`config.mk`:
```
export PLATFORM = ihp-sg13g2
export DESIGN_NAME = ds_multich_reg_bridge_flat
export DESIGN_NICKNAME = d
export VERILOG_FILES = /design/src/rtl/ds_multich_reg_bridge_pkg.sv /design/src/rtl/ds_multich_reg_bridge_if.sv /design/src/rtl/ds_multich_reg_bridge_pulse_divider.sv /design/src/rtl/ds_multich_reg_bridge.sv /design/src/flat_wrapper.sv
export SDC_FILE = /design/constraint.sdc
export NUM_CORES = 1
export LEC_CHECK = 0
export ABC_AREA = 1
export BUFFER_PORTS_ARGS = -buffer_cell sg13g2_buf_4
export CORE_UTILIZATION = 40
export CTS_BUF_LIST = sg13g2_buf_16
export DETAILED_ROUTE_END_ITERATION = 16
export GPL_ROUTABILITY_DRIVEN = 0
export GPL_TIMING_DRIVEN = 0
export PLACE_DENSITY = 0.65
export SKIP_CTS_REPAIR_TIMING = 1
export SLEW_MARGIN = 0
export SYNTH_ARGS = -nofsm -noshare
export SYNTH_HDL_FRONTEND = slang
export SYNTH_SLANG_ARGS = --single-unit
```
`constraint.sdc`:
```
create_clock -name clk -period 1.36 [get_ports clk]
set_input_delay 0.272 -clock clk [delete_from_list [all_inputs] [get_ports clk]]
set_output_delay 0.272 -clock clk [all_outputs]
set_load 0.005 [all_outputs]
```
`src/rtl/ds_multich_reg_bridge_pkg.sv`:
```
// Shared constants and helpers for the delta-sigma register bridge.
// Register map, control bit positions and reset values.
package ds_bridge_pkg;

   localparam int REG_SAMPLE = 0;
   localparam int REG_CTRL   = 1;
   localparam int REG_DIV    = 2;

   localparam int CTRL_RESET_LFSR   = 12;
   localparam int CTRL_FORCE_ERR    = 13;
   localparam int CTRL_DUAL_SLOPE   = 14;
   localparam int CTRL_DOUBLE_SLOPE = 15;

   localparam logic [15:0] RST_SAMPLE = 16'h8000;
   localparam logic [15:0] RST_CTRL   = 16'h0700;
   localparam logic [15:0] RST_DIV    = 16'h0000;
   localparam logic [15:0] RST_EXTRA  = 16'h0000;

   function automatic int flat_to_ch(int idx, int rpc);
      return idx / rpc;
   endfunction

   function automatic logic [15:0] reg_rst_val(int r);
      logic [15:0] v;
      v = RST_EXTRA;
      if (r == REG_SAMPLE) v = RST_SAMPLE;
      if (r == REG_CTRL)   v = RST_CTRL;
      if (r == REG_DIV)    v = RST_DIV;
      return v;
   endfunction

endpackage

```
`src/rtl/ds_multich_reg_bridge_if.sv`:
```
// Host/modulator-side signal bundle of the register bridge.
// The master drives the byte bus and pulse strobes; the bridge is the slave.
interface ds_multich_reg_bridge_if #(
   parameter int NUM_CH      = 2,
   parameter int REGS_PER_CH = 3
);
   localparam int NREG      = NUM_CH * REGS_PER_CH;
   localparam int ADDR_BITS = (NREG > 1) ? $clog2(NREG) : 1;

   logic [7:0]           data_in;
   logic [ADDR_BITS-1:0] addr;
   logic                 data_part_in;
   logic [NUM_CH-1:0]    pulse_done;
   logic [NREG*16-1:0]   active_regs;
   logic [NUM_CH-1:0]    pending;
   logic [NUM_CH-1:0]    pulse_toggle;
   logic                 wr_ack;

   modport master (
      output data_in, addr, data_part_in, pulse_done,
      input  active_regs, pending, pulse_toggle, wr_ack
   );

   modport slave (
      input  data_in, addr, data_part_in, pulse_done,
      output active_regs, pending, pulse_toggle, wr_ack
   );

endinterface

```
`src/rtl/ds_multich_reg_bridge_pulse_divider.sv`:
```
// Per-channel pulse-rate divider: toggles its output every D+1 pulses.
// The reload value is sampled only when the counter expires.
module ds_pulse_divider #(
   parameter int DIV_BITS = 8
) (
   input  logic                clk,
   input  logic                reset,
   input  logic                pulse_i,
   input  logic [DIV_BITS-1:0] div_i,
   output logic                toggle_o
);

   logic [DIV_BITS-1:0] cnt_q, cnt_d;
   logic                tgl_q, tgl_d;

   always_ff @(posedge clk) begin
      if (reset) begin
         cnt_q <= '0;
         tgl_q <= 1'b0;
      end else begin
         cnt_q <= cnt_d;
         tgl_q <= tgl_d;
      end
   end

   always_comb begin
      cnt_d = cnt_q;
      tgl_d = tgl_q;
      if (pulse_i) begin
         if (cnt_q == '0) begin
            tgl_d = ~tgl_q;
            cnt_d = div_i;
         end else begin
            cnt_d = cnt_q - DIV_BITS'(1);
         end
      end
   end

   assign toggle_o = tgl_q;

endmodule

```
`src/rtl/ds_multich_reg_bridge.sv`:
```
// Host register bridge: byte-wide two-phase writes into shadow registers,
// committed to the active set only on each channel's pulse boundary.
module ds_multich_reg_bridge
   import ds_bridge_pkg::*;
#(
   parameter int NUM_CH      = 2,
   parameter int REGS_PER_CH = 3,
   parameter int SYNC_STAGES = 2,
   parameter int DIV_BITS    = 8
) (
   input logic                   clk,
   input logic                   reset,
   ds_multich_reg_bridge_if.slave bus
);

   localparam int NREG      = NUM_CH * REGS_PER_CH;
   localparam int ADDR_BITS = (NREG > 1) ? $clog2(NREG) : 1;

   logic [SYNC_STAGES-1:0] sync_q;
   logic                   dp_last_q;
   logic                   dp, fall, rise;
   logic [7:0]             data_low_q;
   logic                   addr_ok, wr_evt;

   logic [15:0]       shadow_q [NREG];
   logic [15:0]       shadow_d [NREG];
   logic [15:0]       active_q [NREG];
   logic [15:0]       active_d [NREG];
   logic [NUM_CH-1:0] pending_q, pending_d;
   logic [NUM_CH-1:0] commit;
   logic [NUM_CH-1:0] toggle;
   logic              wr_ack_q;

   // Async strobe; all stages idle high so a write needs a fresh low phase.
   always_ff @(posedge clk) begin
      if (reset) begin
         sync_q    <= '1;
         dp_last_q <= 1'b1;
      end else begin
         sync_q    <= {sync_q[SYNC_STAGES-2:0], bus.data_part_in};
         dp_last_q <= sync_q[SYNC_STAGES-1];
      end
   end

   assign dp   = sync_q[SYNC_STAGES-1];
   assign fall = ~dp & dp_last_q;
   assign rise = dp & ~dp_last_q;

   always_ff @(posedge clk) begin
      if (fall) data_low_q <= bus.data_in;
   end

   assign addr_ok = 32'(bus.addr) < 32'(NREG);
   assign wr_evt  = rise & addr_ok;
   assign commit  = bus.pulse_done & pending_q;

   always_comb begin
      shadow_d  = shadow_q;
      active_d  = active_q;
      pending_d = pending_q & ~commit;
      for (int i = 0; i < NREG; i++) begin
         if (commit[flat_to_ch(i, REGS_PER_CH)]) begin
            active_d[i] = shadow_q[i];
         end else if (bus.pulse_done[flat_to_ch(i, REGS_PER_CH)] &&
                      (i % REGS_PER_CH) == REG_CTRL) begin
            active_d[i][CTRL_RESET_LFSR] = 1'b0;
         end
         if (wr_evt && bus.addr == ADDR_BITS'(i)) begin
            shadow_d[i] = {bus.data_in, data_low_q};
            pending_d[flat_to_ch(i, REGS_PER_CH)] = 1'b1;
         end
      end
   end

   always_ff @(posedge clk) begin
      if (reset) begin
         for (int i = 0; i < NREG; i++) begin
            shadow_q[i] <= reg_rst_val(i % REGS_PER_CH);
            active_q[i] <= reg_rst_val(i % REGS_PER_CH);
         end
         pending_q <= '0;
         wr_ack_q  <= 1'b0;
      end else begin
         shadow_q  <= shadow_d;
         active_q  <= active_d;
         pending_q <= pending_d;
         wr_ack_q  <= wr_evt;
      end
   end

   // Divider reloads from the pre-commit active value.
   for (genvar c = 0; c < NUM_CH; c++) begin : g_div
      ds_pulse_divider #(
         .DIV_BITS (DIV_BITS)
      ) u_div (
         .clk      (clk),
         .reset    (reset),
         .pulse_i  (bus.pulse_done[c]),
         .div_i    (active_q[c*REGS_PER_CH+REG_DIV][DIV_BITS-1:0]),
         .toggle_o (toggle[c])
      );
   end

   for (genvar i = 0; i < NREG; i++) begin : g_out
      assign bus.active_regs[16*i +: 16] = active_q[i];
   end

   assign bus.pending      = pending_q;
   assign bus.pulse_toggle = toggle;
   assign bus.wr_ack       = wr_ack_q;

endmodule

```
`src/flat_wrapper.sv`:
```
// flat-port wrapper written by rule: the top's interface ports become plain ports
module ds_multich_reg_bridge_flat import ds_bridge_pkg::*;
#(
   parameter int NUM_CH      = 2,
   parameter int REGS_PER_CH = 3,
   parameter int SYNC_STAGES = 2,
   parameter int DIV_BITS    = 8
)
  (clk, reset, bus_data_in, bus_addr, bus_data_part_in, bus_pulse_done, bus_active_regs, bus_pending, bus_pulse_toggle, bus_wr_ack);
  ds_multich_reg_bridge_if #(.NUM_CH(NUM_CH), .REGS_PER_CH(REGS_PER_CH)) bus_i ();
  input logic clk;
  input logic reset;
  input wire logic [$bits(bus_i.data_in)-1:0] bus_data_in;
  input wire logic [$bits(bus_i.addr)-1:0] bus_addr;
  input wire logic [$bits(bus_i.data_part_in)-1:0] bus_data_part_in;
  input wire logic [$bits(bus_i.pulse_done)-1:0] bus_pulse_done;
  output wire logic [$bits(bus_i.active_regs)-1:0] bus_active_regs;
  output wire logic [$bits(bus_i.pending)-1:0] bus_pending;
  output wire logic [$bits(bus_i.pulse_toggle)-1:0] bus_pulse_toggle;
  output wire logic [$bits(bus_i.wr_ack)-1:0] bus_wr_ack;
  assign bus_i.data_in = bus_data_in;
  assign bus_i.addr = bus_addr;
  assign bus_i.data_part_in = bus_data_part_in;
  assign bus_i.pulse_done = bus_pulse_done;
  assign bus_active_regs = bus_i.active_regs;
  assign bus_pending = bus_i.pending;
  assign bus_pulse_toggle = bus_i.pulse_toggle;
  assign bus_wr_ack = bus_i.wr_ack;
  ds_multich_reg_bridge #(.NUM_CH(NUM_CH), .REGS_PER_CH(REGS_PER_CH), .SYNC_STAGES(SYNC_STAGES), .DIV_BITS(DIV_BITS)) u_core (.clk(clk), .reset(reset), .bus(bus_i));
endmodule
```
======== After elaboration in Yosys (flattened, before gate mapping) ========
Index checks and enable logic that the tools add are counted.
word-level totals
  bits in registers ....................... 224
  input port bits ......................... 16
  output and inout bits ................... 101
  logic and storage cells ................. 66
operators by class
  add/sub/neg operators ................... 2
  $lt $le $gt $ge ......................... 1
  equality and inequality tests ........... 5
  muxes and demuxes ....................... 12
  bitwise operators ....................... 10
  reduce and logical (&&, ||, !) cells .... 13
operators with widths
  kind                   count
  $logic_not A8 Y1       2
  $mux W8                2
  $sub A8 B1 Y8 const B  2
  $mux W1                10
  $eq A3 B2 Y1 const B   2
  $eq A3 B3 Y1 const B   2
  $logic_and A1 B1 Y1    6
  $and A2 B2 Y2          2
  $not A1 Y1             4
  $reduce_and A2 Y1      2
  $reduce_bool A2 Y1     2
  $and A1 B1 Y1          3
  $eq A3 B1 Y1 const B   1
  $logic_not A3 Y1       1
  $lt A3 B3 Y1 const B   1
  $not A2 Y2             1

======== Logic depth before layout (Yosys ltp) ========
Gate-level depths: netlist of run 1.
  depth in word-level cells ............... 7
  gate-level depth with buffers ........... 10
  depth with buffers taken out ............ 8

======== Cells and area by module ========
A second synthesis of run 1 with hierarchy kept.
second synthesis, totals
  cell total of the unflattened synthesis .. 1,160
  area total of the unflattened synthesis .. 18,746.3 sq um
modules (own cells, without submodules)
  module                 times used  cells each  area each (sq um)  seq. area each (sq um)
  ds_multich_reg_bridge  1           1,014       16,841.1           10,091.7
  ds_pulse_divider       2           73          952.6              440.9

======== Worst setup path after synthesis of run 1 ========
Ideal clock, no wire load.
  path type ............................... input-to-reg
  start point ............................. input port bus_addr[2]
  end point ............................... register u_core.shadow_q[21] (netlist bit)
  library setup time ...................... 127 ps
  data arrival time ....................... 881 ps
  required time ........................... 1,233 ps
  slack ................................... 351 ps
  stages on the path ...................... 7
  buffers on the path ..................... 1
  cell sequence ........................... nand2_1 nand2_2 nor2b_2 nand2_2 buf_8 nor2_1 nor3_2
on the way
  longest elaborated chain between the ends .. 3
  elaborated cells between the ends (all ways) .. 4
  those cells by class .................... order compare (1); eq/ne (1); bitwise (1); reduce/logical (1)
ends and longest elaborated chain
  what                           line                         RTL
  start, declared                flat_wrapper.sv:14           input wire logic [$bits(bus_i.addr)-1:0] bus_addr;
  $lt A3 B3 Y1                   ds_multich_reg_bridge.sv:53  assign addr_ok = 32'(bus.addr) < 32'(NREG);
  $and A1 B1 Y1                  ds_multich_reg_bridge.sv:54  assign wr_evt = rise & addr_ok;
  $logic_and A1 B1 Y1 *          ds_multich_reg_bridge.sv:68  if (wr_evt && bus.addr == ADDR_BITS'(i)) begin
  end signal, assigned by index  ds_multich_reg_bridge.sv:78  shadow_q[i] <= reg_rst_val(i % REGS_PER_CH);
  end signal, assigned           ds_multich_reg_bridge.sv:84  shadow_q <= shadow_d;
  end, declared                  ds_multich_reg_bridge.sv:25  logic [15:0] shadow_q [NREG];
Mark *: on every way between the ends. The rest lies on a longest branch, timed or not.
A chain may end at the register's enable or synchronous reset.

==> flow_metrics.tcl, run 1 <==
set metrics [dict create \
    power.static_leakage_nw 1370 \
    grt_start_max_net_pins 9 \
    route.vias.total 7713 \
    grt_pass1_vias 7876 \
    wire_length_per_cell_after_detailed_routing_microns 27.2 \
    tap_cells 0 \
    grt_first_pass_wirelength_microns 57800 \
    cpLargestDelayFamily "buffers and inverters" \
    cp.buffers_inverters 9 \
    layout.cells.most_common_list "sg13g2_dfrbpq_1 (224), sg13g2_tiehi (224), sg13g2_o21ai_1 (167), sg13g2_a21oi_1 (167), sg13g2_inv_1 (124)" \
    worst_ep_required_time_ns 1.48 \
    endpoint_class_of_the_critical_path "flip-flop" \
    worstPathArrival_ns 1.40 \
    finalWorstSetupSlack_ns 0.0775 \
    first_iter_violations 355 \
    route.final.wire_length_microns 38700 \
    design_power_total_mw 15.9 \
    number_of_synthesized_register_bits 224 \
    route.detailed.vias_per_inst 5.43 \
    die_h_microns 244 \
    final_net_count 1439 \
    dpl.hpwl_microns 29800 \
    drt_pass1_iterations 5 \
    ir_worst_vdd_mv 10.5 \
    ff2ff_setup_slack_ns 0.10 \
    cts_root_buffer "sg13g2_buf_16" \
    die_w_microns 244 \
    drive_gt1_share_pct 16.1 \
    postSynthAreaPerCell_sq_um 17.7 \
    cp_slowest_cell "sg13g2_buf_2" \
    yosys-top-cells-area "sg13g2_dfrbpq_1 (63%), sg13g2_a21oi_1 (8.7%), sg13g2_o21ai_1 (8.7%)" \
    area.growth.synth_to_final_pct 30.4 \
    cts_made_buffers 33 \
    die-area_sq_mm 0.0595 \
    top_level_ports 117 \
    route.detailed.drc 0 \
    drtAntennaViolNets 0 \
    hold_path_class "in2reg" \
    worst_slew_pin_slew_ns 0.333 \
    finalCritPeriodShare_pct 94.3 \
    synth.yosys.seq_area_share_pct 62.9 \
    grt_setup_unrepaired "false" \
    crit_top_cell "sg13g2_buf_2" \
    finalHoldViolations 0 \
    ctsHtreeMaxLevel 2 \
    cts_sinks 224 \
    antenna_found_initial 0 \
    core-area_sq_mm 0.0425 \
    clock_latency_ns 0.25 \
    timing.critical_path.slowest_cell_delay_ns 0.14 \
    num_antenna_cells 0 \
    worstPathCellList "buf_2, buf_2, inv_1, buf_2, buf_2, buf_2, buf_8, buf_2, buf_2, o21ai_1, a21oi_1" \
    crit_type "in2reg" \
    fin_worst_skew_ns 0.00659 \
    worst_slew_margin_rel_pct 86.7 \
    drv_fanout 0 \
    globalRouteOverflowTotal 0 \
    fmax_mhz 780 \
    critPathMaxFanout 8 \
    number_of_placement_rows 54 \
    netlist_instances 987 \
    pwr_density_cell_mw_per_mm2 701 \
    grt_use_total_pct 8.56 \
    netlist_area_sq_mm 0.0175 \
    dp_slack_ns -0.587 \
    synth_cell_type_count 27 \
    yosysWarnings 1 \
    initial_utilization_pct 41.1 \
    maxCapViolations 0 \
    tritoncts "done" \
    synth_top_area_share_pct 62.9 \
    clk_pin_slew_worst_paths_ns 0.02 \
    timing.final.setup_violations 0 \
    setup.worst_path.start_class "input port" \
    cts-root-to-sink-buffers 3 \
    drv_slew 0 \
    input_output_buffers 114 \
    yosysTopAreaCell "sg13g2_dfrbpq_1" \
    run_status "finished clean" \
    finalCriticalPeriod_ns 1.28 \
]
==> synth_stat cells, drive strengths merged <==
cell and n:
nand2 58, nand3 13, xor2 1, buf 75, xnor2 5, nor3 57
dfrbpq 224, tiehi 1, nor2b 3, a22oi 2, a21o 6, o21ai 167
inv 132, nand3b 1, nor4 2, nand2b 4, nor2 69, a21oi 167
==> flip-flops by register name (all words and copies together), names as in the netlist <==
register / count
u_core.bus.active_regs: 96
u_core.bus.wr_ack: 1
u_core.data_low_q: 8
u_core.shadow_q: 96
u_core.g_div.u_div.cnt_q: 16
u_core.dp_last_q: 1
u_core.sync_q: 2
u_core.bus.pending: 2
u_core.g_div.u_div.toggle_o: 2
==> worst register-to-register path: stages (launching register included) <==
cell	delay, ns
sg13g2_dfrbpq_1	0.19
sg13g2_inv_4	0.04
sg13g2_nor2_2	0.06
sg13g2_nand2_2	0.07
sg13g2_inv_1	0.06
sg13g2_nand2_1	0.06
sg13g2_buf_4	0.11
sg13g2_inv_2	0.10
sg13g2_buf_8	0.10
sg13g2_buf_1	0.16
sg13g2_o21ai_1	0.09
sg13g2_a21oi_1	0.08
==> worst paths after layout <==
kind                                                       to  cells past startpoint                             start
setup / recovery             u_core.shadow_q[44]$_SDFFE_PP0P_                     11                             reset
hold / removal    u_core.g_div[1].u_div.cnt_q[3]$_SDFFE_PP0P_                      2                 bus_pulse_done[1]
setup reg to reg             u_core.shadow_q[62]$_SDFFE_PP0P_                     11       u_core.sync_q[1]$_SDFF_PP1_
hold reg to reg       u_core.bus.active_regs[34]$_SDFFE_PP0P_                      2  u_core.shadow_q[50]$_SDFFE_PP0P_
==> per-layer routing <==
metal / wire [microns] / share of wire (%) / track usage [%]
Metal2: 20800 / 54 / 21.5
Metal3: 16900 / 44 / 13.6
Metal4: 950 / 2.5 / 0
Metal5: 0 / 0 / 0
==> final cells by class <==
class / instances / area, sq um
clock buffer: 33 / 1500
tie: 224 / 1630
multi-input combinational: 555 / 5030
fill: 2374 / 19800
sequential: 224 / 11000
timing repair buffer: 178 / 2180
buffer: 75 / 691
inverter: 132 / 755
==> cell families (layout without fill, tap and decap cells) <==
kind of cell / Yosys count / in the layout / share of synthesized area (%)
flops: 224 / 224 / 62.9
other cells: 1 / 224 / 0.0416
compound gates: 342 / 342 / 17.9
simple gates: 207 / 207 / 10.4
xor+xnor: 6 / 6 / 0.499
buf+inv: 207 / 418 / 8.28
==> per-stage QoR <==
| step | hold WS, ns | setup TNS (ns) | cell area (sq um) | util (%) | instances |
|---|---|---|---|---|---|
| floorplan | 0.253 | 0 | 19100 | - | 1210 |
| global placement | 0.273 | 0 | 20700 | 48.7 | 1324 |
| detailed placement | 0.278 | -38.17 | 21200 | 49.8 | 1385 |
| CTS | 0.149 | -12.09 | 22700 | 53.3 | 1418 |
| global route | 0.150 | 0 | 22800 | 53.5 | 1421 |
| finish | 0.178 | 0 | 22800 | 53.5 | 1421 |
==> report_power, final <==
| part | total [mW] | internal, mW | switching (mW) |
|---|---|---|---|
| Sequential | 9.31 | 9.20 | 0.112 |
| Clock | 5.42 | 3.53 | 1.89 |
| Combinational | 1.21 | 0.435 | 0.779 |
| Total | 15.9 | 13.2 | 2.78 |
Power figures use the tool's default switching activity.
==> run 2: changes to the inputs <==
--- a/config.mk
+++ b/config.mk
@@ -5,15 +5,15 @@
 export SDC_FILE = /design/constraint.sdc
 export NUM_CORES = 1
 export LEC_CHECK = 0
-export ABC_AREA = 1
 export BUFFER_PORTS_ARGS = -buffer_cell sg13g2_buf_4
 export CORE_UTILIZATION = 40
-export CTS_BUF_LIST = sg13g2_buf_16
+export CTS_BUF_LIST = sg13g2_buf_4
 export DETAILED_ROUTE_END_ITERATION = 16
 export GPL_ROUTABILITY_DRIVEN = 0
 export GPL_TIMING_DRIVEN = 0
 export PLACE_DENSITY = 0.65
 export SKIP_CTS_REPAIR_TIMING = 1
+export SKIP_LAST_GASP = 1
 export SLEW_MARGIN = 0
 export SYNTH_ARGS = -nofsm -noshare
 export SYNTH_HDL_FRONTEND = slang
==> run 2 against run 1 <==
  * Flip-flop and latch count did not move
  * Sequential power decreased by 4.2%
  * Non-clock buffer count grew 5
  * Count of clock-buffer cells in the layout up 16
  * Register-to-register slack about the same
  * Critical path type is now reg2reg
  * Largest power group unchanged
  * Highest routed layer unchanged
==> flow_metrics.tcl, run 2 <==
set metrics [dict create \
    crit_type "reg2reg" \
    final_net_count 1451 \
    hold_path_class "in2reg" \
    core-area_sq_mm 0.0439 \
    worst_slew_pin_slew_ns 0.395 \
    yosysTopAreaCell "sg13g2_dfrbpq_1" \
    pwr_density_cell_mw_per_mm2 557 \
    finalHoldViolations 0 \
    dpl-instance-area_sq_mm 0.0215 \
    number_of_placement_rows 55 \
    wire_length_per_cell_after_detailed_routing_microns 25.9 \
    synth_top_area_share_pct 61.2 \
    number_of_fill_cells 2554 \
    ir_worst_vdd_mv 16.8 \
    post-synth-top-count-cell "sg13g2_nand2_1" \
    ff2ff_setup_slack_ns 0.10 \
    route.final.wire_length_microns 37600 \
    route.detailed.drc 0 \
    metal4RoutedLength_microns 705 \
    synth.yosys.seq_area_share_pct 61.2 \
    worst_ep_required_time_ns 1.60 \
    timing.final.setup_violations 0 \
    drv_fanout 0 \
    multiInputGateArea_sq_mm 0.00603 \
    run_status "finished clean" \
    die_h_microns 247 \
    min_delay_worst_endpoint "u_core.g_div[0].u_div.cnt_q[0]$_SDFFE_PP0P_" \
    hp-start "bus_pulse_done[0]" \
    sequential_cell_area_sq_mm 0.0110 \
    leading_cell_type_in_the_layout_fill_and_taps_excluded "sg13g2_nand2_1" \
    finalCoreUtilization_pct 51.1 \
    route.vias.total 7571 \
    initial_utilization_pct 40.8 \
    fmax_mhz 795 \
    cts_sinks 224 \
    worstReg2RegStart "u_core.dp_last_q$_SDFF_PP1_" \
    cts_made_buffers 49 \
    cts-root-to-sink-buffers 3 \
    yosysWarnings 1 \
    route.detailed.vias_per_inst 5.20 \
    finalCriticalPeriod_ns 1.26 \
    area.growth.synth_to_final_pct 25.1 \
    die_w_microns 247 \
    grt_setup_unrepaired "false" \
    first_iter_violations 436 \
    tap_cells 0 \
    worst_slew_margin_rel_pct 84.3 \
    grt_pass1_vias 8098 \
    yosys-top-cells-area "sg13g2_dfrbpq_1 (61%), sg13g2_nand2_1 (12%), sg13g2_a21oi_1 (9.2%)" \
    synth_cell_type_count 34 \
    drive_gt1_share_pct 15.8 \
    input_output_buffers 106 \
    endpoint_class_of_the_critical_path "flip-flop" \
    number_of_synthesized_register_bits 224 \
    worstPathArrival_ns 1.50 \
    holdPathStages 2 \
    clk_pin_slew_worst_paths_ns 0.05 \
    dp_slack_ns -0.318 \
    critPathMaxFanout 8 \
    globalRouteOverflowTotal 0 \
    route.metal3.wl_microns 17300 \
    dominantRegCellSynth "sg13g2_dfrbpq_1" \
    drtAntennaViolNets 0 \
    yosys-top-cells-count "sg13g2_nand2_1 (304), sg13g2_dfrbpq_1 (224), sg13g2_a21oi_1 (182)" \
    cts_root_buffer "sg13g2_buf_4" \
    antenna_found_initial 0 \
    fin_area_sq_mm 0.0224 \
    power.static_leakage_nw 1430 \
    die-area_sq_mm 0.0609 \
    finalWorstSetupSlack_ns 0.102 \
    tritoncts "done" \
    grt_first_pass_wirelength_microns 58000 \
    grt_use_total_pct 8.24 \
    netlist_area_sq_mm 0.0179 \
    postSynthAreaPerCell_sq_um 18.1 \
    setup.worst_path.start_class "flip-flop" \
    top_level_ports 117 \
    maxCapViolations 0 \
    dpl.hpwl_microns 28600 \
    critical_path.reg2reg.endpoint "u_core.shadow_q[67]$_SDFFE_PP0P_" \
    wirelength_metal2_microns 19700 \
    num_antenna_cells 0 \
    fin_worst_skew_ns 0.0200 \
    clock_latency_ns 0.38 \
    layout.cells.most_common_list "sg13g2_nand2_1 (304), sg13g2_dfrbpq_1 (224), sg13g2_tiehi (224)" \
    drv_slew 0 \
    ctsHtreeMaxLevel 3 \
    netlist_instances 993 \
    finalCritPeriodShare_pct 92.5 \
    grt_start_max_net_pins 9 \
    worstRegToRegCells 8 \
    drt_pass1_iterations 4 \
]
[run 2: how the worst max path moves through the flow]
stage	slack, ns	cells after the start	startpoint	to
after floorplan	0.32	7	bus_pulse_done[0]	u_core.g_div[0].u_div.cnt_q[5]$_SDFFE_PP0P_
after global placement	0.02	4	reset	u_core.bus.active_regs[3]$_SDFFE_PP0P_
after detailed placement	-0.32	7	reset	u_core.g_div[1].u_div.cnt_q[7]$_SDFFE_PP0P_
after CTS	-0.08	6	u_core.sync_q[1]$_SDFF_PP1_	u_core.shadow_q[90]$_SDFFE_PP0P_
after global routing	0.01	7	u_core.bus.pending[0]$_SDFF_PP0_	u_core.bus.active_regs[46]$_SDFFE_PP0P_
final	0.10	8	u_core.dp_last_q$_SDFF_PP1_	u_core.shadow_q[67]$_SDFFE_PP0P_
[run 2: through the flow]
stage / power, mW / hold WS [ns] / setup TNS [ns] / cells
after global placement: 9.57 / 0.272 / 0 / 1322
final: 12.5 / 0.0713 / 0 / 1456
after floorplan: 9.38 / 0.266 / 0 / 1216
after global routing: 12.9 / 0.0234 / 0 / 1456
after detailed placement: 9.59 / 0.272 / -21.84 / 1379
after CTS: 12.5 / 0.0473 / -0.939 / 1451
[run 2: cells by family after synthesis]
kind of cell | Yosys count | synth area share (%)
simple gates | 442 | 20.1
flops | 224 | 61.2
compound gates | 207 | 10.9
buf+inv | 93 | 5.15
mux | 24 | 2.44
xor+xnor | 2 | 0.162
other cells | 1 | 0.0405
[run 2: critical path: stages, from the launching register on]
cell and delay [ns]:
sg13g2_dfrbpq_1 0.21, sg13g2_nand3b_1 0.08, sg13g2_buf_2 0.13, sg13g2_nand2b_1 0.09
sg13g2_buf_2 0.13, sg13g2_buf_2 0.11, sg13g2_buf_1 0.18, sg13g2_nand2_1 0.09
sg13g2_a21oi_1 0.10
[run 2: per-layer routing]
| layer | share of wire, % | GRT usage, % |
|---|---|---|
| Metal5 | 0 | 0 |
| Metal4 | 1.9 | 0.164 |
| Metal3 | 46 | 13.4 |
| Metal2 | 52 | 20.1 |
[run 2: area by class of cell]
type | count | area share, %
inverters | 3 | 0.0728
flip-flops and latches | 224 | 48.9
clock buffers | 49 | 3.17
repair buffers | 168 | 9.05
tie cells | 224 | 7.25
multi-input cells | 675 | 26.9
plain buffers | 90 | 4.04
clock inverters | 23 | 0.631
[run 2: power by group]
part           total [mW]  switching [mW]  internal, mW
Clock                3.02            1.63          1.39
Sequential           8.92          0.0241          8.90
Combinational       0.560           0.377         0.184
Total                12.5            2.03          10.5
==> run 3: changes to the inputs <==
--- a/config.mk
+++ b/config.mk
@@ -12,6 +12,7 @@
 export GPL_ROUTABILITY_DRIVEN = 0
 export GPL_TIMING_DRIVEN = 0
 export PLACE_DENSITY = 0.65
+export SETUP_SLACK_MARGIN = 0.15
 export SKIP_CTS_REPAIR_TIMING = 1
 export SKIP_LAST_GASP = 1
 export SLEW_MARGIN = 0
==> run 3 against run 2 <==
  * Utilization up 0.40 points
  * Sequential share of layout area decreased by 0.37 points
  * Cell count increased by 0.62%
  * First-iteration DRC count is 6.0% lower
  * Via count about the same
  * Count of clock-buffer cells in the layout unchanged
  * Critical endpoint is now u_core.shadow_q[39]$_SDFFE_PP0P_
==> flow_metrics.tcl, run 3 (same netlist as run 2, synthesis figures left out) <==
set metrics [dict create \
    worst_slew_margin_rel_pct 84.4 \
    layout.cells.most_common_list "sg13g2_nand2_1 (304), sg13g2_tiehi (224), sg13g2_dfrbpq_1 (222)" \
    leading_cell_type_in_the_layout_fill_and_taps_excluded "sg13g2_nand2_1" \
    ir_worst_vdd_mv 16.9 \
    maxCapViolations 0 \
    hp-start "bus_pulse_done[0]" \
    dpl.hpwl_microns 28600 \
    worstPathCellList "nand3b_1, buf_4, or2_1, buf_2, buf_4, buf_2, nand2_1, a21oi_1" \
    fin_area_sq_mm 0.0226 \
    core-area_sq_mm 0.0439 \
    dpl-instance-area_sq_mm 0.0215 \
    route.detailed.drc 0 \
    pwr_density_cell_mw_per_mm2 553 \
    finalHoldViolations 0 \
    tap_cells 0 \
    clock_latency_ns 0.38 \
    cts_sinks 224 \
    initial_utilization_pct 40.8 \
    min_delay_worst_endpoint "u_core.g_div[0].u_div.cnt_q[0]$_SDFFE_PP0P_" \
    cp_slowest_cell "sg13g2_dfrbpq_2" \
    timing.final.setup_violations 0 \
    finalCritPeriodShare_pct 84.8 \
    globalRouteOverflowTotal 0 \
    final_net_count 1460 \
    route.final.wire_length_microns 37800 \
    ff2ff_setup_slack_ns 0.21 \
    worstReg2RegStart "u_core.dp_last_q$_SDFF_PP1_" \
    clk_pin_slew_worst_paths_ns 0.05 \
    cts_root_buffer "sg13g2_buf_4" \
    hold_path_class "in2reg" \
    cts-root-to-sink-buffers 3 \
    run_status "finished clean" \
    grt_setup_unrepaired "true" \
    drv_slew 0 \
    die_w_microns 247 \
    tritoncts "done" \
    cts_made_buffers 49 \
    fin_worst_skew_ns 0.0199 \
    fmax_mhz 867 \
    holdPathStages 2 \
    worstRegToRegCells 8 \
    critPathMaxFanout 8 \
    crit_type "reg2reg" \
    timing.critical_path.slowest_cell_delay_ns 0.20 \
    worst_slew_pin_slew_ns 0.392 \
    drive_gt1_share_pct 17.3 \
    p_seq_share_pct 71.4 \
    die_h_microns 247 \
    ctsHtreeMaxLevel 3 \
    top_level_ports 117 \
    number_of_placement_rows 55 \
    die-area_sq_mm 0.0609 \
    power.static_leakage_nw 1430 \
    area.growth.synth_to_final_pct 26.1 \
    grt_start_max_net_pins 9 \
    num_antenna_cells 0 \
    critical_path.reg2reg.endpoint "u_core.shadow_q[39]$_SDFFE_PP0P_" \
    grt_first_pass_wirelength_microns 58000 \
    endpoint_class_of_the_critical_path "flip-flop" \
    power.combinational.fraction_pct 4.5 \
    wire_length_per_cell_after_detailed_routing_microns 25.8 \
    share_clk_of_total_power_pct 24.1 \
    worstPathArrival_ns 1.40 \
    antenna_found_initial 0 \
    switching_part_of_the_total_pct 16.2 \
    route.detailed.vias_per_inst 5.17 \
    route.vias.total 7576 \
    grt_use_total_pct 8.24 \
    drv_fanout 0 \
    first_iter_violations 410 \
    input_output_buffers 106 \
    setup.worst_path.start_class "flip-flop" \
    power.switching_mw 2.02 \
    drtAntennaViolNets 0 \
    worst_ep_required_time_ns 1.60 \
    grt_pass1_vias 8098 \
    final_layout_worst_hold_slack_ns 0.0726 \
    finalCriticalPeriod_ns 1.15 \
    drt_pass1_iterations 4 \
    p_int_mw 10.5 \
]
-- run 3: cell types whose count changed in the layout (fill, tap and decap cells not counted), sizes merged --
cell / previous run / this run
buf: 307 / 316
-- run 3: worst max-delay path by stage --
stage,from,to,cells after the start
after floorplan,bus_pulse_done[0],u_core.g_div[0].u_div.cnt_q[5]$_SDFFE_PP0P_,7
after global placement,reset,u_core.bus.active_regs[3]$_SDFFE_PP0P_,4
after detailed placement,reset,u_core.g_div[1].u_div.cnt_q[7]$_SDFFE_PP0P_,7
after CTS,u_core.sync_q[1]$_SDFF_PP1_,u_core.shadow_q[90]$_SDFFE_PP0P_,6
after global routing,u_core.dp_last_q$_SDFF_PP1_,u_core.shadow_q[44]$_SDFFE_PP0P_,8
final,u_core.dp_last_q$_SDFF_PP1_,u_core.shadow_q[39]$_SDFFE_PP0P_,8
-- run 3: stage by stage --
| step | setup WS (ns) | utilization [%] | power (mW) | cells | TNS (ns) |
|---|---|---|---|---|---|
| floorplan | 0.320 | - | 9.38 | 1216 | 0 |
| global placement | 0.0172 | 48.0 | 9.57 | 1322 | 0 |
| detailed placement | -0.318 | 49.0 | 9.59 | 1379 | -21.84 |
| CTS | -0.0831 | 50.9 | 12.5 | 1451 | -0.939 |
| global route | 0.140 | 51.5 | 12.9 | 1465 | 0 |
| finish | 0.207 | 51.5 | 12.5 | 1465 | 0 |
-- run 3: power by group through the flow --
stage               sequential [mW]  clock (mW)  combinational (mW)
global route                   8.91        3.36               0.624
finish                         8.92        3.01               0.562
floorplan                      9.04           0               0.343
CTS                            8.92        3.06               0.554
detailed placement             9.04           0               0.552
global placement               9.04           0               0.529
-- run 3: layer usage --
layer   GRT usage [%]  wire length [microns]  vias up
Metal4          0.164                    753        0
Metal5              0                      0        -
Metal3           13.4                  17200       64
Metal2           20.1                  19900     3368
Metal1              -                      -     4144
-- run 3: final cells by class --
class	instances	area (sq um)
inverters	3	16.3
fillers	2550	21300
repair buffers	177	2190
clock inverters	23	142
tie cells	224	1630
multi-input cells	675	6030
plain buffers	90	924
clock buffers	49	711
flip-flops and latches	224	11000
-- run 3: critical path, delay by kind of cell, from the launching register on --
family | cells | cell delay (ns)
buf+inv | 4 | 0.50
simple gates | 3 | 0.22
flops | 1 | 0.20
compound gates | 1 | 0.08
